--- config.mk ---
export PLATFORM = asap7
export DESIGN_NAME = contactor_sequencer
export DESIGN_NICKNAME = d
export VERILOG_FILES = /design/src/rtl/contactor_pkg.sv /design/src/rtl/contactor_channel.sv /design/src/rtl/contactor_sequencer.sv
export SDC_FILE = /design/constraint.sdc
export NUM_CORES = 1
export LEC_CHECK = 0
export BUFFER_PORTS_ARGS = -buffer_cell BUFx2_ASAP7_75t_R
export CAP_MARGIN = 20
export CELL_PAD_IN_SITES_DETAIL_PLACEMENT = 1
export CELL_PAD_IN_SITES_GLOBAL_PLACEMENT = 2
export CORE_UTILIZATION = 45
export CORNER = TC
export DETAILED_ROUTE_END_ITERATION = 16
export PLACE_DENSITY = 0.91
export SLEW_MARGIN = 20
export SYNTH_ARGS = -nofsm -noshare
export SYNTH_HDL_FRONTEND = slang
export SYNTH_SLANG_ARGS = --single-unit
export TNS_END_PERCENT = 10
--- constraint.sdc ---
# times in ps, capacitances in fF
create_clock -name i_clk -period 1297 [get_ports i_clk]
set_clock_uncertainty 15 [all_clocks]
set_input_delay 64.85 -clock i_clk [delete_from_list [all_inputs] [get_ports i_clk]]
set_output_delay 64.85 -clock i_clk [all_outputs]
set_load 0.5 [all_outputs]
--- src/rtl/contactor_pkg.sv ---
// Shared types and constants for the ring contactor sequencer.
package contactor_pkg;

    localparam int unsigned NUM_CH_DEFAULT = 8;

    localparam int unsigned CH_A = 0;
    localparam int unsigned CH_B = 1;
    localparam int unsigned CH_C = 2;
    localparam int unsigned CH_D = 3;
    localparam int unsigned CH_E = 4;
    localparam int unsigned CH_F = 5;
    localparam int unsigned CH_G = 6;
    localparam int unsigned CH_H = 7;

    typedef enum logic [2:0] {
        ST_OPEN,
        ST_CLOSING,
        ST_CLOSED,
        ST_OPENING,
        ST_FAULT
    } ch_state_t;

endpackage

--- src/rtl/contactor_channel.sv ---
// One contactor: feedback synchronizer and debouncer, coil FSM and supervision timer.
module contactor_channel
    import contactor_pkg::*;
#(
    parameter int unsigned DEBOUNCE_CYCLES = 4,
    parameter int unsigned TIMEOUT_CYCLES  = 1000
) (
    input  logic clk,
    input  logic rst_n,
    input  logic req_close,
    input  logic req_open,
    input  logic permit,
    input  logic fb,
    input  logic fault_clr,
    input  logic grant,
    output logic coil,
    output logic closed,
    output logic fault,
    output logic reject,
    output logic pending,
    output logic closing,
    output logic busy
);

    localparam int unsigned DW = $clog2(DEBOUNCE_CYCLES + 1);
    localparam int unsigned TW = $clog2(TIMEOUT_CYCLES + 1);
    localparam logic [DW-1:0] D_LAST  = DW'(DEBOUNCE_CYCLES - 1);
    localparam logic [TW-1:0] T_LIMIT = TW'(TIMEOUT_CYCLES);

    logic [1:0]    fb_sync;
    logic [DW-1:0] db_cnt;
    ch_state_t     state;
    logic [TW-1:0] tcnt;
    logic [TW-1:0] tcnt_inc;
    logic          timed_out;

    always_ff @(posedge clk or negedge rst_n) begin
        if (!rst_n) begin
            fb_sync <= '0;
            db_cnt  <= '0;
            closed  <= 1'b0;
        end else begin
            fb_sync <= {fb_sync[0], fb};
            if (fb_sync[1] == closed) begin
                db_cnt <= '0;
            end else if (db_cnt == D_LAST) begin
                closed <= fb_sync[1];
                db_cnt <= '0;
            end else begin
                db_cnt <= db_cnt + DW'(1);
            end
        end
    end

    // Timer saturates at the limit; every state change below reloads it with zero.
    always_comb begin
        tcnt_inc  = (tcnt >= T_LIMIT) ? tcnt : tcnt + TW'(1);
        timed_out = (tcnt_inc >= T_LIMIT);
        closing   = (state == ST_CLOSING);
        busy      = (state == ST_CLOSING) || (state == ST_OPENING);
    end

    always_ff @(posedge clk or negedge rst_n) begin
        if (!rst_n) begin
            state   <= ST_OPEN;
            tcnt    <= '0;
            pending <= 1'b0;
            coil    <= 1'b0;
            fault   <= 1'b0;
            reject  <= 1'b0;
        end else begin
            reject <= 1'b0;
            tcnt   <= tcnt_inc;
            case (state)
                ST_OPEN: begin
                    if (grant) begin
                        pending <= 1'b0;
                        if (permit) begin
                            state <= ST_CLOSING;
                            coil  <= 1'b1;
                            tcnt  <= '0;
                        end else begin
                            reject <= 1'b1;
                        end
                    end else if (req_open) begin
                        pending <= 1'b0;
                    end else if (req_close) begin
                        pending <= 1'b1;
                    end
                end
                ST_CLOSING: begin
                    if (closed) begin
                        state <= ST_CLOSED;
                        tcnt  <= '0;
                    end else if (timed_out) begin
                        state <= ST_FAULT;
                        coil  <= 1'b0;
                        fault <= 1'b1;
                        tcnt  <= '0;
                    end
                end
                ST_CLOSED: begin
                    // Lost feedback outranks a concurrent open or trip.
                    if (!closed) begin
                        state <= ST_FAULT;
                        coil  <= 1'b0;
                        fault <= 1'b1;
                        tcnt  <= '0;
                    end else if (req_open || !permit) begin
                        state <= ST_OPENING;
                        coil  <= 1'b0;
                        tcnt  <= '0;
                    end
                end
                ST_OPENING: begin
                    if (!closed) begin
                        state <= ST_OPEN;
                        tcnt  <= '0;
                    end else if (timed_out) begin
                        state <= ST_FAULT;
                        fault <= 1'b1;
                        tcnt  <= '0;
                    end
                end
                ST_FAULT: begin
                    if (fault_clr && !closed) begin
                        state <= ST_OPEN;
                        fault <= 1'b0;
                        tcnt  <= '0;
                    end
                end
                default: begin
                    state   <= ST_OPEN;
                    coil    <= 1'b0;
                    fault   <= 1'b0;
                    pending <= 1'b0;
                    tcnt    <= '0;
                end
            endcase
        end
    end

endmodule

--- src/rtl/contactor_sequencer.sv ---
// Ring contactor sequencer: round-robin close arbiter with a single-CLOSING guard.
module contactor_sequencer
    import contactor_pkg::*;
#(
    parameter int unsigned NUM_CH          = NUM_CH_DEFAULT,
    parameter int unsigned DEBOUNCE_CYCLES = 4,
    parameter int unsigned TIMEOUT_CYCLES  = 1000
) (
    input  logic              i_clk,
    input  logic              i_rst_n,
    input  logic [NUM_CH-1:0] i_req_close,
    input  logic [NUM_CH-1:0] i_req_open,
    input  logic [NUM_CH-1:0] i_permit,
    input  logic [NUM_CH-1:0] i_fb,
    input  logic [NUM_CH-1:0] i_fault_clr,
    output logic [NUM_CH-1:0] o_coil,
    output logic [NUM_CH-1:0] o_closed,
    output logic [NUM_CH-1:0] o_fault,
    output logic [NUM_CH-1:0] o_reject,
    output logic              o_busy
);

    localparam int unsigned PW = (NUM_CH > 1) ? $clog2(NUM_CH) : 1;

    logic [1:0]        rst_sync;
    logic              rst_n_int;
    logic [NUM_CH-1:0] pending;
    logic [NUM_CH-1:0] closing;
    logic [NUM_CH-1:0] busy;
    logic [NUM_CH-1:0] grant;
    logic [PW-1:0]     rr_ptr;
    logic [PW-1:0]     rr_next;
    logic [PW-1:0]     scan;

    // Assertion reaches every flop at once through rst_n_int; release takes two edges.
    always_ff @(posedge i_clk or negedge i_rst_n) begin
        if (!i_rst_n) rst_sync <= '0;
        else          rst_sync <= {rst_sync[0], 1'b1};
    end
    assign rst_n_int = rst_sync[1];

    always_comb begin
        grant   = '0;
        rr_next = rr_ptr;
        scan    = '0;
        if (closing == '0) begin
            for (int unsigned k = 0; k < NUM_CH; k++) begin
                scan = PW'((32'(rr_ptr) + k) % NUM_CH);
                if (grant == '0 && pending[scan]) begin
                    grant[scan] = 1'b1;
                    rr_next     = PW'((32'(scan) + 1) % NUM_CH);
                end
            end
        end
    end

    always_ff @(posedge i_clk or negedge rst_n_int) begin
        if (!rst_n_int) rr_ptr <= PW'(CH_A);
        else            rr_ptr <= rr_next;
    end

    assign o_busy = |busy;

    for (genvar i = 0; i < NUM_CH; i++) begin : g_ch
        contactor_channel #(
            .DEBOUNCE_CYCLES(DEBOUNCE_CYCLES),
            .TIMEOUT_CYCLES (TIMEOUT_CYCLES)
        ) u_ch (
            .clk      (i_clk),
            .rst_n    (rst_n_int),
            .req_close(i_req_close[i]),
            .req_open (i_req_open[i]),
            .permit   (i_permit[i]),
            .fb       (i_fb[i]),
            .fault_clr(i_fault_clr[i]),
            .grant    (grant[i]),
            .coil     (o_coil[i]),
            .closed   (o_closed[i]),
            .fault    (o_fault[i]),
            .reject   (o_reject[i]),
            .pending  (pending[i]),
            .closing  (closing[i]),
            .busy     (busy[i])
        );
    end

endmodule
==> flow_summary.ini, run 1 <==
[synthesis]
synth_top_area_share_pct = 39.0
yosysUniqueCellTypes = 46
ys_ff_latch = 189
postSynth.asyncResetShare_pct = 100
synthFlopType = DFFASRHQNx1
yosys-top-cells-area = DFFASRHQNx1 (39%), AND2x2 (4.5%), OR3x1 (4.5%), OA211x2 (4.5%), NAND2x1 (4.2%)
syn_inst = 1354
synth_area_leader_cell = DFFASRHQNx1
synth.avg_cell_area_sq_um = 0.136
yosys-top-cells-count = DFFASRHQNx1 (189), INVx1 (145), AND2x2 (95), OR3x1 (95), NAND2x1 (88)
ys_seq_area_share_pct = 39.0
netlist_area_sq_um = 184
yosys.cell_count.top_type = DFFASRHQNx1
yosys_warnings = 1

[drt]
first_iter_violations = 324
num_vias = 13300
drc = 0
routedWlPerCell_um = 2.15
ant_nets = 0
wl_um = 3880
vias_per_cell = 7.39
first_pass_iters = 4

[critical_path]
cp_max_fo = 26
crit-reg2reg-launch = rr_ptr[2]
worst_ep_arrival_time_ps = 847
timing.rr.end = g_ch[7].u_ch.tcnt[5]
worstSetupEndpoint = g_ch[7].u_ch.tcnt[5]
reg2reg_slack_ps = 517
crit_path_start = rr_ptr[2]
crit_required_ps = 1365
worstSetupPathType = flop to flop
crit_path_end_kind = flop
start_kind = flop
reg2reg_depth = 12

[sta]
maxSlewHeadroom_pct = 27.8
setup_violations = 0
min_period_ps = 780
hold_viol = 0
rsz0062_at_grt = false
setup-tns-final_ps = 0
fmax_mhz = 1280
holdWs_ps = 11.3
period_share_pct = 60.1
drv_slew = 0
worst_slew_pin_slew_ps = 231

[placement]
port_buffers = 74
gp_congestion = 0.627
place_hpwl_um = 2850

[cells_and_area]
fin_nets = 1684
syn_to_final_growth_pct = 12.7
drive_gt1_share_pct = 32.3
antenna_cells = 0

[clock_tree]
htree_levels = 4
clkTransAtPathRegs_ps = 18
cts_tree = built
clkSinkCount = 189
cts_resized = 0
numCtsBuffers = 17
clkLatencyLatePin_ps = 99
cts.path.max_buffers = 2
root_buffer = BUFx4

[power]
irDropWorstVdd_v = 0.00230
power_density_mw_per_mm2 = 5240
total_power_mw = 1.09
leakage_nw = 147

[grt]
grt_pass1_vias = 12400
grt_max_degree = 73
gr-total-overflow = 0
grt_pass1_wl_um = 6160
grt_usage_pct = 9.75

[floorplan]
rows = 74
die_height_um = 22.2
io_pins = 75
dieArea_sq_um = 494
start_util_pct = 45.7
core-area_sq_um = 402
die_w_um = 22.2

[min_path]
hp-class = primary input to flop

[run]
max_cap_viol_count = 0

[run_status]
status = finished, final reports clean
-- worst min path at each step --
stage | start | end | slack [ps] | depth (start not counted)
finish | i_req_close[1] | g_ch[1].u_ch.pending | 11 | 5
global route | i_fb[2] | g_ch[2].u_ch.fb_sync[0] | 0.2 | 4
detailed placement | g_ch[7].u_ch.fb_sync[0] | g_ch[7].u_ch.fb_sync[1] | 32 | 1
CTS | i_fb[7] | g_ch[7].u_ch.fb_sync[0] | 0.2 | 4
global placement | g_ch[4].u_ch.fb_sync[0] | g_ch[4].u_ch.fb_sync[1] | 32 | 1
floorplan | i_rst_n | rst_sync[0] | 29 | 0
-- worst max-delay path, cell delays in order (launching register included) --
cell,delay (ps)
DFFASRHQNx1,126
INVx1,102
OA211x2,76
OR3x1,48
AOI22x1,26
AND3x1,59
AOI221x1,37
AND5x2,48
NAND2x2,61
AOI21x1,32
AO21x1,35
AO221x1,42
OA211x2,43
-- flip-flops by register name, summed over array words and instances (netlist names), 3 cells and up --
signal,count
g_ch.u_ch.tcnt,80
g_ch.u_ch.db_cnt,24
g_ch.u_ch.state,24
g_ch.u_ch.fb_sync,16
g_ch.u_ch.closed,8
g_ch.u_ch.coil,8
g_ch.u_ch.fault,8
g_ch.u_ch.pending,8
g_ch.u_ch.reject,8
rr_ptr,3
-- metal layers --
layer | global-route usage (%) | vias up | wire length [um]
M5 | 2.55 | 0 | 89
M1 | - | 5091 | -
M6 | 0 | 0 | 0
M3 | 19.6 | 577 | 1960
M2 | 23.0 | 7579 | 1530
M4 | 2.68 | 76 | 304
M7 | 0 | - | 0
-- per-stage QoR --
step | util, % | std cells | setup slack [ps] | area [sq um]
after floorplan | - | 1543 | 714 | 192
after global placement | 48.6 | 1684 | 552 | 196
after detailed placement | 48.6 | 1684 | 543 | 196
after CTS | 51.2 | 1789 | 537 | 206
after global routing | 51.5 | 1803 | 497 | 207
final | 51.5 | 1803 | 517 | 207
-- where the power goes --
| group | switching, mW | internal [mW] |
|---|---|---|
| combinational | 0.351 | 0.306 |
| clock | 0.0675 | 0.0742 |
| sequential | 0.0752 | 0.212 |
| total | 0.493 | 0.591 |
-- cell type report --
type	instances	area, sq um
fill	2784	195
tie	190	8.31
clock inverter	9	0.889
sequential	189	71.6
timing repair buffer	165	12.1
multi-input combinational	934	99.2
clock buffer	23	4.43
inverter	145	6.39
tap	148	4.32
-- kinds of logic (layout without fill, tap and decap cells) --
group	count (synthesis)	count (layout)	share of synthesized area (%)
other	1	190	0.0238
and+or+nand+nor	503	503	25.2
buffers and inverters	230	342	7.11
xor gates and xnor gates	52	52	4.53
AOI/OAI and AO/OA	379	379	24.2
DFF	189	189	39.0
-- placed cells by master, fill, tap and decap left out, drive strengths merged, types with 36 or more instances in the layout --
master / n
NAND2: 92
TIEHI: 190
AND3: 81
INV: 154
AO21: 74
BUF: 188
AOI21: 49
DFFASRHQN: 189
OR3: 96
OA211: 71
OA21: 53
XOR2: 36
AND2: 96
NOR2: 44
OAI21: 46
-- timing repair --
action / 4_1_cts / 5_1_grt
endpoints found under the hold margin: 32 / 15
setup buffers: 0 / 0
hold buffers: 73 / 14
(Power assumes the default switching activity.)
==> run 2, diff against run 1 <==
--- a/config.mk
+++ b/config.mk
@@ -5,14 +5,15 @@
 export SDC_FILE = /design/constraint.sdc
 export NUM_CORES = 1
 export LEC_CHECK = 0
+export ABC_AREA = 1
 export BUFFER_PORTS_ARGS = -buffer_cell BUFx2_ASAP7_75t_R
 export CAP_MARGIN = 20
 export CELL_PAD_IN_SITES_DETAIL_PLACEMENT = 1
 export CELL_PAD_IN_SITES_GLOBAL_PLACEMENT = 2
-export CORE_UTILIZATION = 45
+export CORE_UTILIZATION = 41
 export CORNER = TC
 export DETAILED_ROUTE_END_ITERATION = 16
-export PLACE_DENSITY = 0.91
+export PLACE_DENSITY = 0.86
 export SLEW_MARGIN = 20
 export SYNTH_ARGS = -nofsm -noshare
 export SYNTH_HDL_FRONTEND = slang
==> constraint.sdc (replaced) <==
# times in ps, capacitances in fF
create_clock -name i_clk -period 765 [get_ports i_clk]
set_clock_uncertainty 15 [all_clocks]
set_input_delay 38.25 -clock i_clk [delete_from_list [all_inputs] [get_ports i_clk]]
set_output_delay 38.25 -clock i_clk [all_outputs]
set_load 0.5 [all_outputs]
==> run 2 against run 1 <==
Against the previous run: non-clock buffer count up 28; flip-flop and latch count unchanged; die area up 22%; fmax up 18%; setup slack worse by 410 ps; critical endpoint is now g_ch[1].u_ch.tcnt[2]; highest routed layer unchanged.
==> flow_summary.ini, run 2 <==
[placement]
place_inst = 2076
place_hpwl_um = 3460
port_buffers = 74
placed_cell_area_sq_um = 222
gp_congestion = 0.616

[cells_and_area]
fillCellCount = 3516
largest_reg_flops = 80
drive_gt1_share_pct = 21.2
fin_cells = 2224
largest_register = g_ch.u_ch.tcnt
largest_registers = g_ch.u_ch.tcnt (80), g_ch.u_ch.db_cnt (24), g_ch.u_ch.state (24)
fin_nets = 2087
syn_to_final_growth_pct = 14.4
multiInputGateArea_sq_um = 118
seq_area_sq_um = 71.6
design_area_sq_um = 238
final_common_cell = INVx1
antenna_cells = 0
mostFrequentLayoutCells = INVx1 (298), NOR2x1 (222), BUFx2 (193), TIEHIx1 (190), DFFASRHQNx1 (189)

[sta]
drv_slew = 0
hold_viol = 0
setup-tns-final_ps = 0
setup_violations = 0
rsz0062_at_grt = false
fmax_mhz = 1510
maxSlewHeadroom_pct = 23.6
worst_slew_pin_slew_ps = 244
period_share_pct = 86.3
min_period_ps = 660

[drt]
ant_nets = 0
num_vias = 15300
vias_per_cell = 6.86
drc = 0
first_pass_iters = 4
first_iter_violations = 284
wl_um = 4480
routedWlPerCell_um = 2.01

[critical_path]
reg2reg_slack_ps = 105
reg2reg_depth = 14
worstSetupPathType = flop to flop
timing.rr.end = g_ch[1].u_ch.tcnt[2]
slowest_stage = DFFASRHQNx1
cpPeakStageDelay_ps = 126
path_cells = NOR2x1, XOR2x2, INVx2, OAI21x1, NAND2x1, NOR3x1, AND3x1, NAND3x1, INVx1, NAND2x1, AOI21x1, AOI21x1, NOR2x1, OAI21x1
crit_required_ps = 811
cp_max_fo = 15
crit-reg2reg-launch = rr_ptr[1]
start_kind = flop
crit_path_start = rr_ptr[1]
worstSetupEndpoint = g_ch[1].u_ch.tcnt[2]
crit_path_end_kind = flop
worst_ep_arrival_time_ps = 706

[power]
leakage_nw = 170
irDropWorstVdd_v = 0.00332
total_power_mw = 2.14
power_density_mw_per_mm2 = 9010

[clock_tree]
numCtsBuffers = 17
cts_setup_buffers = 0
clkSinkCount = 189
cts_tree = built
cts.path.max_buffers = 2
clkTransAtPathRegs_ps = 15
clkLatencyLatePin_ps = 89
root_buffer = BUFx8
htree_levels = 4

[synthesis]
netlist_area_sq_um = 208
ys_ff_latch = 189
yosys-top-cells-area = DFFASRHQNx1 (34%), NOR2x1 (9.3%), NAND2x1 (6.4%), INVx1 (6.3%), AOI21x1 (5.6%)
yosys-top-cells-count = INVx1 (299), NOR2x1 (222), DFFASRHQNx1 (189)
synth_area_leader_cell = DFFASRHQNx1
postSynth.asyncResetShare_pct = 100
synth.avg_cell_area_sq_um = 0.122
syn_inst = 1701
yosysUniqueCellTypes = 39
synthFlopType = DFFASRHQNx1
yosys.cell_count.top_type = INVx1
yosys_warnings = 1
ys_seq_area_share_pct = 34.5
synth_top_area_share_pct = 34.5

[grt]
grt_pass1_vias = 14700
gr-total-overflow = 0
grt_usage_pct = 9.26
grt_max_degree = 91
grt_pass1_wl_um = 7310

[floorplan]
dieArea_sq_um = 601
die_height_um = 24.5
die_w_um = 24.5
io_pins = 75
rows = 83
start_util_pct = 41.3
core-area_sq_um = 503

[run]
max_cap_viol_count = 0

[min_path]
hp-class = primary input to flop

[run_status]
status = finished, final reports clean
==> run 2: power breakdown <==
part / leakage, nW / internal (mW) / switching, mW / total, mW
Combinational: 130 / 0.524 / 0.860 / 1.38
Clock: 10.6 / 0.174 / 0.128 / 0.302
Sequential: 29.7 / 0.355 / 0.102 / 0.457
Total: 170 / 1.05 / 1.09 / 2.14
==> run 2: how the worst min path moves through the flow <==
| stage | start | end | slack (ps) | depth (start not counted) |
|---|---|---|---|---|
| floorplan | i_rst_n | rst_sync[0] | 2 | 0 |
| global placement | i_rst_n | rst_sync[0] | 16 | 1 |
| detailed placement | i_rst_n | rst_sync[0] | 16 | 1 |
| CTS | i_fb[2] | g_ch[2].u_ch.fb_sync[0] | 0.3 | 5 |
| global route | i_fb[3] | g_ch[3].u_ch.fb_sync[0] | 0.9 | 5 |
| finish | i_req_open[6] | g_ch[6].u_ch.pending | 6 | 5 |
==> run 2: critical path: cells and delay by family (launching register included) <==
family          cells  cell delay (ps)
xor+xnor            1               51
compound gates      4               90
buf+inv             2               52
simple gates        7              294
flops               1              126
==> run 2: per-layer routing <==
| layer | wire (um) | up-vias | global-route usage (%) |
|---|---|---|---|
| M1 | - | 5974 | - |
| M2 | 1830 | 8640 | 21.5 |
| M3 | 2270 | 563 | 19.1 |
| M4 | 272 | 77 | 2.18 |
| M5 | 98 | 0 | 2.29 |
| M6 | 0 | 0 | 0 |
| M7 | 0 | - | 0 |
==> run 2: logic make-up after synthesis <==
kind of cell	synth area share [%]
DFF	34.5
xor gates and xnor gates	4.01
buffers and inverters	8.86
and+or+nand+nor	32.3
other	0.0210
AOI/OAI and AO/OA	20.4
==> run 2: layout make-up <==
class | instances | area share (%)
tap | 166 | 2.03
multi-input combinational | 1146 | 49.5
clock inverter | 9 | 0.564
clock buffer | 23 | 2.57
timing repair buffer | 193 | 5.96
tie | 190 | 3.49
inverter | 308 | 5.76
sequential | 189 | 30.1
==> run 2: stage by stage <==
| step | util, % | hold slack, ps | setup WS [ps] |
|---|---|---|---|
| 3_5_place_dp | 44.1 | 15.7 | 112 |
| 6_report | 47.3 | 5.87 | 105 |
| 4_1_cts | 47.2 | 0.311 | 112 |
| 2_1_floorplan | - | 2.09 | 182 |
| 5_1_grt | 47.3 | 0.877 | 83.4 |
| 3_3_place_gp | 44.1 | 15.7 | 126 |
==> run 2: what timing repair did <==
item / 4_1_cts / 5_1_grt
endpoints found under the hold margin: 95 / 1
gates resized for setup: 0 / 0
hold buffers: 115 / 1
==> run 3, diff against run 2 <==
--- a/config.mk
+++ b/config.mk
@@ -10,12 +10,14 @@
 export CAP_MARGIN = 20
 export CELL_PAD_IN_SITES_DETAIL_PLACEMENT = 1
 export CELL_PAD_IN_SITES_GLOBAL_PLACEMENT = 2
-export CORE_UTILIZATION = 41
+export CORE_UTILIZATION = 42
 export CORNER = TC
 export DETAILED_ROUTE_END_ITERATION = 16
-export PLACE_DENSITY = 0.86
+export PLACE_DENSITY = 0.87
 export SLEW_MARGIN = 20
 export SYNTH_ARGS = -nofsm -noshare
 export SYNTH_HDL_FRONTEND = slang
+export SYNTH_HIERARCHICAL = 1
+export SYNTH_MINIMUM_KEEP_SIZE = 0
 export SYNTH_SLANG_ARGS = --single-unit
 export TNS_END_PERCENT = 10
==> run 3 against run 2 <==
Against the previous run: register-to-register slack worse by 18 ps; largest power group unchanged; global-route usage down 0.56 points; highest routed layer unchanged; critical path type unchanged; largest cell class unchanged; first-iteration DRC count down 42%.
==> flow_summary.ini, run 3 <==
[placement]
place_inst = 2014
gp_congestion = 0.568
port_buffers = 74
place_hpwl_um = 3190

[critical_path]
crit_path_start = rr_ptr[0]
timing.rr.end = g_ch[3].u_ch/pending
crit_path_end_kind = flop
cp_max_fo = 15
worst_ep_arrival_time_ps = 726
start_kind = flop
crit-reg2reg-launch = rr_ptr[0]
reg2reg_slack_ps = 87
worstSetupEndpoint = g_ch[3].u_ch/pending
crit_required_ps = 813
path_cells = INVx3, NOR2x1, NOR2x1, NAND2x1, AOI21x1, NOR2x2, NAND3x2, NOR3x2, NAND3x1, NOR2x1, NOR2x1, AOI21x1, OR3x1, OA22x2, BUFx2, NAND2x1, BUFx2, OA21x2, BUFx2
slowest_stage = DFFASRHQNx1
cp_common_cell = NOR2x1
cpPeakStageDelay_ps = 120
worstSetupPathType = flop to flop
reg2reg_depth = 19

[synthesis]
ys_ff_latch = 189
netlist_area_sq_um = 215
yosys-top-cells-area = DFFASRHQNx1 (33%), AOI21x1 (11%), NAND2x1 (6.8%), NOR2x1 (6.6%), OAI21x1 (5.7%)
yosys.cell_count.top_type = INVx1
ys_seq_area_share_pct = 33.4
synthFlopType = DFFASRHQNx1
postSynth.asyncResetShare_pct = 100
yosys_warnings = 40
yosysUniqueCellTypes = 39
synth_top_area_share_pct = 33.4
synth_area_leader_cell = DFFASRHQNx1
synth.avg_cell_area_sq_um = 0.130
syn_inst = 1646
yosys-top-cells-count = INVx1 (243), AOI21x1 (209), DFFASRHQNx1 (189)

[floorplan]
rows = 83
die_w_um = 24.6
die_height_um = 24.6
core-area_sq_um = 506
start_util_pct = 42.5
io_pins = 75
dieArea_sq_um = 606

[grt]
globalRoutem4Util_pct = 2.11
grt_util_m3_pct = 18.4
grt_usage_pct = 8.70
grt_max_degree = 122
globalRoutem2Util_pct = 19.6
busiest_layer = M2
gr-total-overflow = 0
grt_pass1_vias = 14400
grt_pass1_wl_um = 6910

[cells_and_area]
fin_cells = 2164
drive_gt1_share_pct = 25.5
finish.utilization_pct = 48.1
multiInputGateArea_sq_um = 122
seq_area_sq_um = 71.6
final_common_cell = INVx1
syn_to_final_growth_pct = 13.2
largest_register = g_ch.u_ch/tcnt
antenna_cells = 0
largest_registers = g_ch.u_ch/tcnt (80), g_ch.u_ch/db_cnt (24), g_ch.u_ch/state (24)
fillCellCount = 3445
fin_nets = 2027
mostFrequentLayoutCells = INVx1 (242), AOI21x1 (209), BUFx2 (192), TIEHIx1 (190), DFFASRHQNx1 (189)
largest_reg_flops = 80

[power]
power_density_mw_per_mm2 = 8260
irDropWorstVdd_v = 0.00267
leakage_nw = 169
p_clk_share_pct = 15.1
p_int_uw = 998
p_comb_share_pct = 62.3
p_switching_mw = 1.01
switching_share_pct = 50.3
total_power_mw = 2.01
p_seq_share_pct = 22.6

[drt]
m2_length_um = 1680
first_iter_violations = 166
first_pass_iters = 4
ant_nets = 0
m4_length_um = 225
dr_wl_m3_um = 2180
vias_per_cell = 6.65
num_vias = 14400
wl_um = 4180
drc = 0
routedWlPerCell_um = 1.93

[clock_tree]
clkTransAtPathRegs_ps = 15
cts_tree = built
root_buffer = BUFx8
cts.path.max_buffers = 2
clkLatencyLatePin_ps = 84
cts_setup_buffers = 0
clkSinkCount = 189
numCtsBuffers = 17
htree_levels = 4

[min_path]
hp-class = primary input to flop
worstHoldStart = i_req_open[6]
min_path_cells = 5

[sta]
setup_violations = 0
setup-tns-final_ps = 0
hold_viol = 0
maxSlewHeadroom_pct = 38.5
drv_slew = 0
period_share_pct = 88.7
worst_slew_pin_slew_ps = 197
rsz0062_at_grt = false
fmax_mhz = 1470
min_period_ps = 678

[run_status]
status = finished, final reports clean

[run]
max_cap_viol_count = 0
==> run 3: per-layer routing <==
metal  vias up  share of wire [%]
M1        5710                  -
M2        8197                 40
M3         411                 52
M4          77                5.4
M5           0                2.1
M6           0                  0
M7           -                  0
==> run 3: cells by family (layout without fill, tap and decap cells) <==
kind of cell,after synthesis,in the layout,share of synthesized area (%)
AND/OR/NAND/NOR,647,647,30.5
AO/OA/AOI/OAI,410,410,22.5
buffers and inverters,337,508,9.47
flip-flops,189,189,33.4
XOR/XNOR,54,54,4.04
other,9,190,0.183
==> run 3: area by class of cell <==
cell class              instances  area share (%)
clock inverters                12           0.774
multi-input cells            1111            50.3
repair buffers                195            6.09
flip-flops and latches        189            29.5
tie cells                     190            3.42
inverters                     281            5.55
clock buffers                  20            2.37
well taps                     166            1.99
==> run 3: critical path: cells and delay by family (launching register included) <==
kind	cells	cell delay (ps)
buffers and inverters	4	107
AOI/OAI and AO/OA	4	85
DFF	1	120
and+or+nand+nor	11	321
==> run 3: power groups by stage <==
stage | clock [mW] | combinational [mW] | sequential [mW]
5_1_grt | 0.317 | 1.32 | 0.461
6_report | 0.302 | 1.25 | 0.454
4_1_cts | 0.308 | 1.26 | 0.455
3_5_place_dp | 0 | 1.22 | 0.460
3_3_place_gp | 0 | 1.20 | 0.458
2_1_floorplan | 0 | 1.17 | 0.420
==> run 3: how the worst min path moves through the flow <==
stage	to	slack, ps
detailed placement	rst_sync[1]	16
global placement	rst_sync[0]	16
floorplan	rst_sync[0]	2
finish	g_ch[6].u_ch/pending	5
global route	g_ch[6].u_ch/pending	0.4
CTS	g_ch[5].u_ch/state[2]	0.08
==> run 3: repair_timing <==
| action | CTS | global route |
|---|---|---|
| hold buffers | 116 | 1 |
| hold endpoints to repair | 36 | 1 |
| gates resized for setup | 0 | 0 |
==> run 3: stage by stage <==
| stage | hold slack (ps) | cell area, sq um | worst slack, ps |
|---|---|---|---|
| finish | 4.77 | 243 | 86.8 |
| global route | 0.381 | 243 | 67.3 |
| CTS | 0.0808 | 243 | 92.1 |
| detailed placement | 15.8 | 227 | 110 |
| global placement | 15.7 | 227 | 121 |
| floorplan | 2.09 | 223 | 182 |
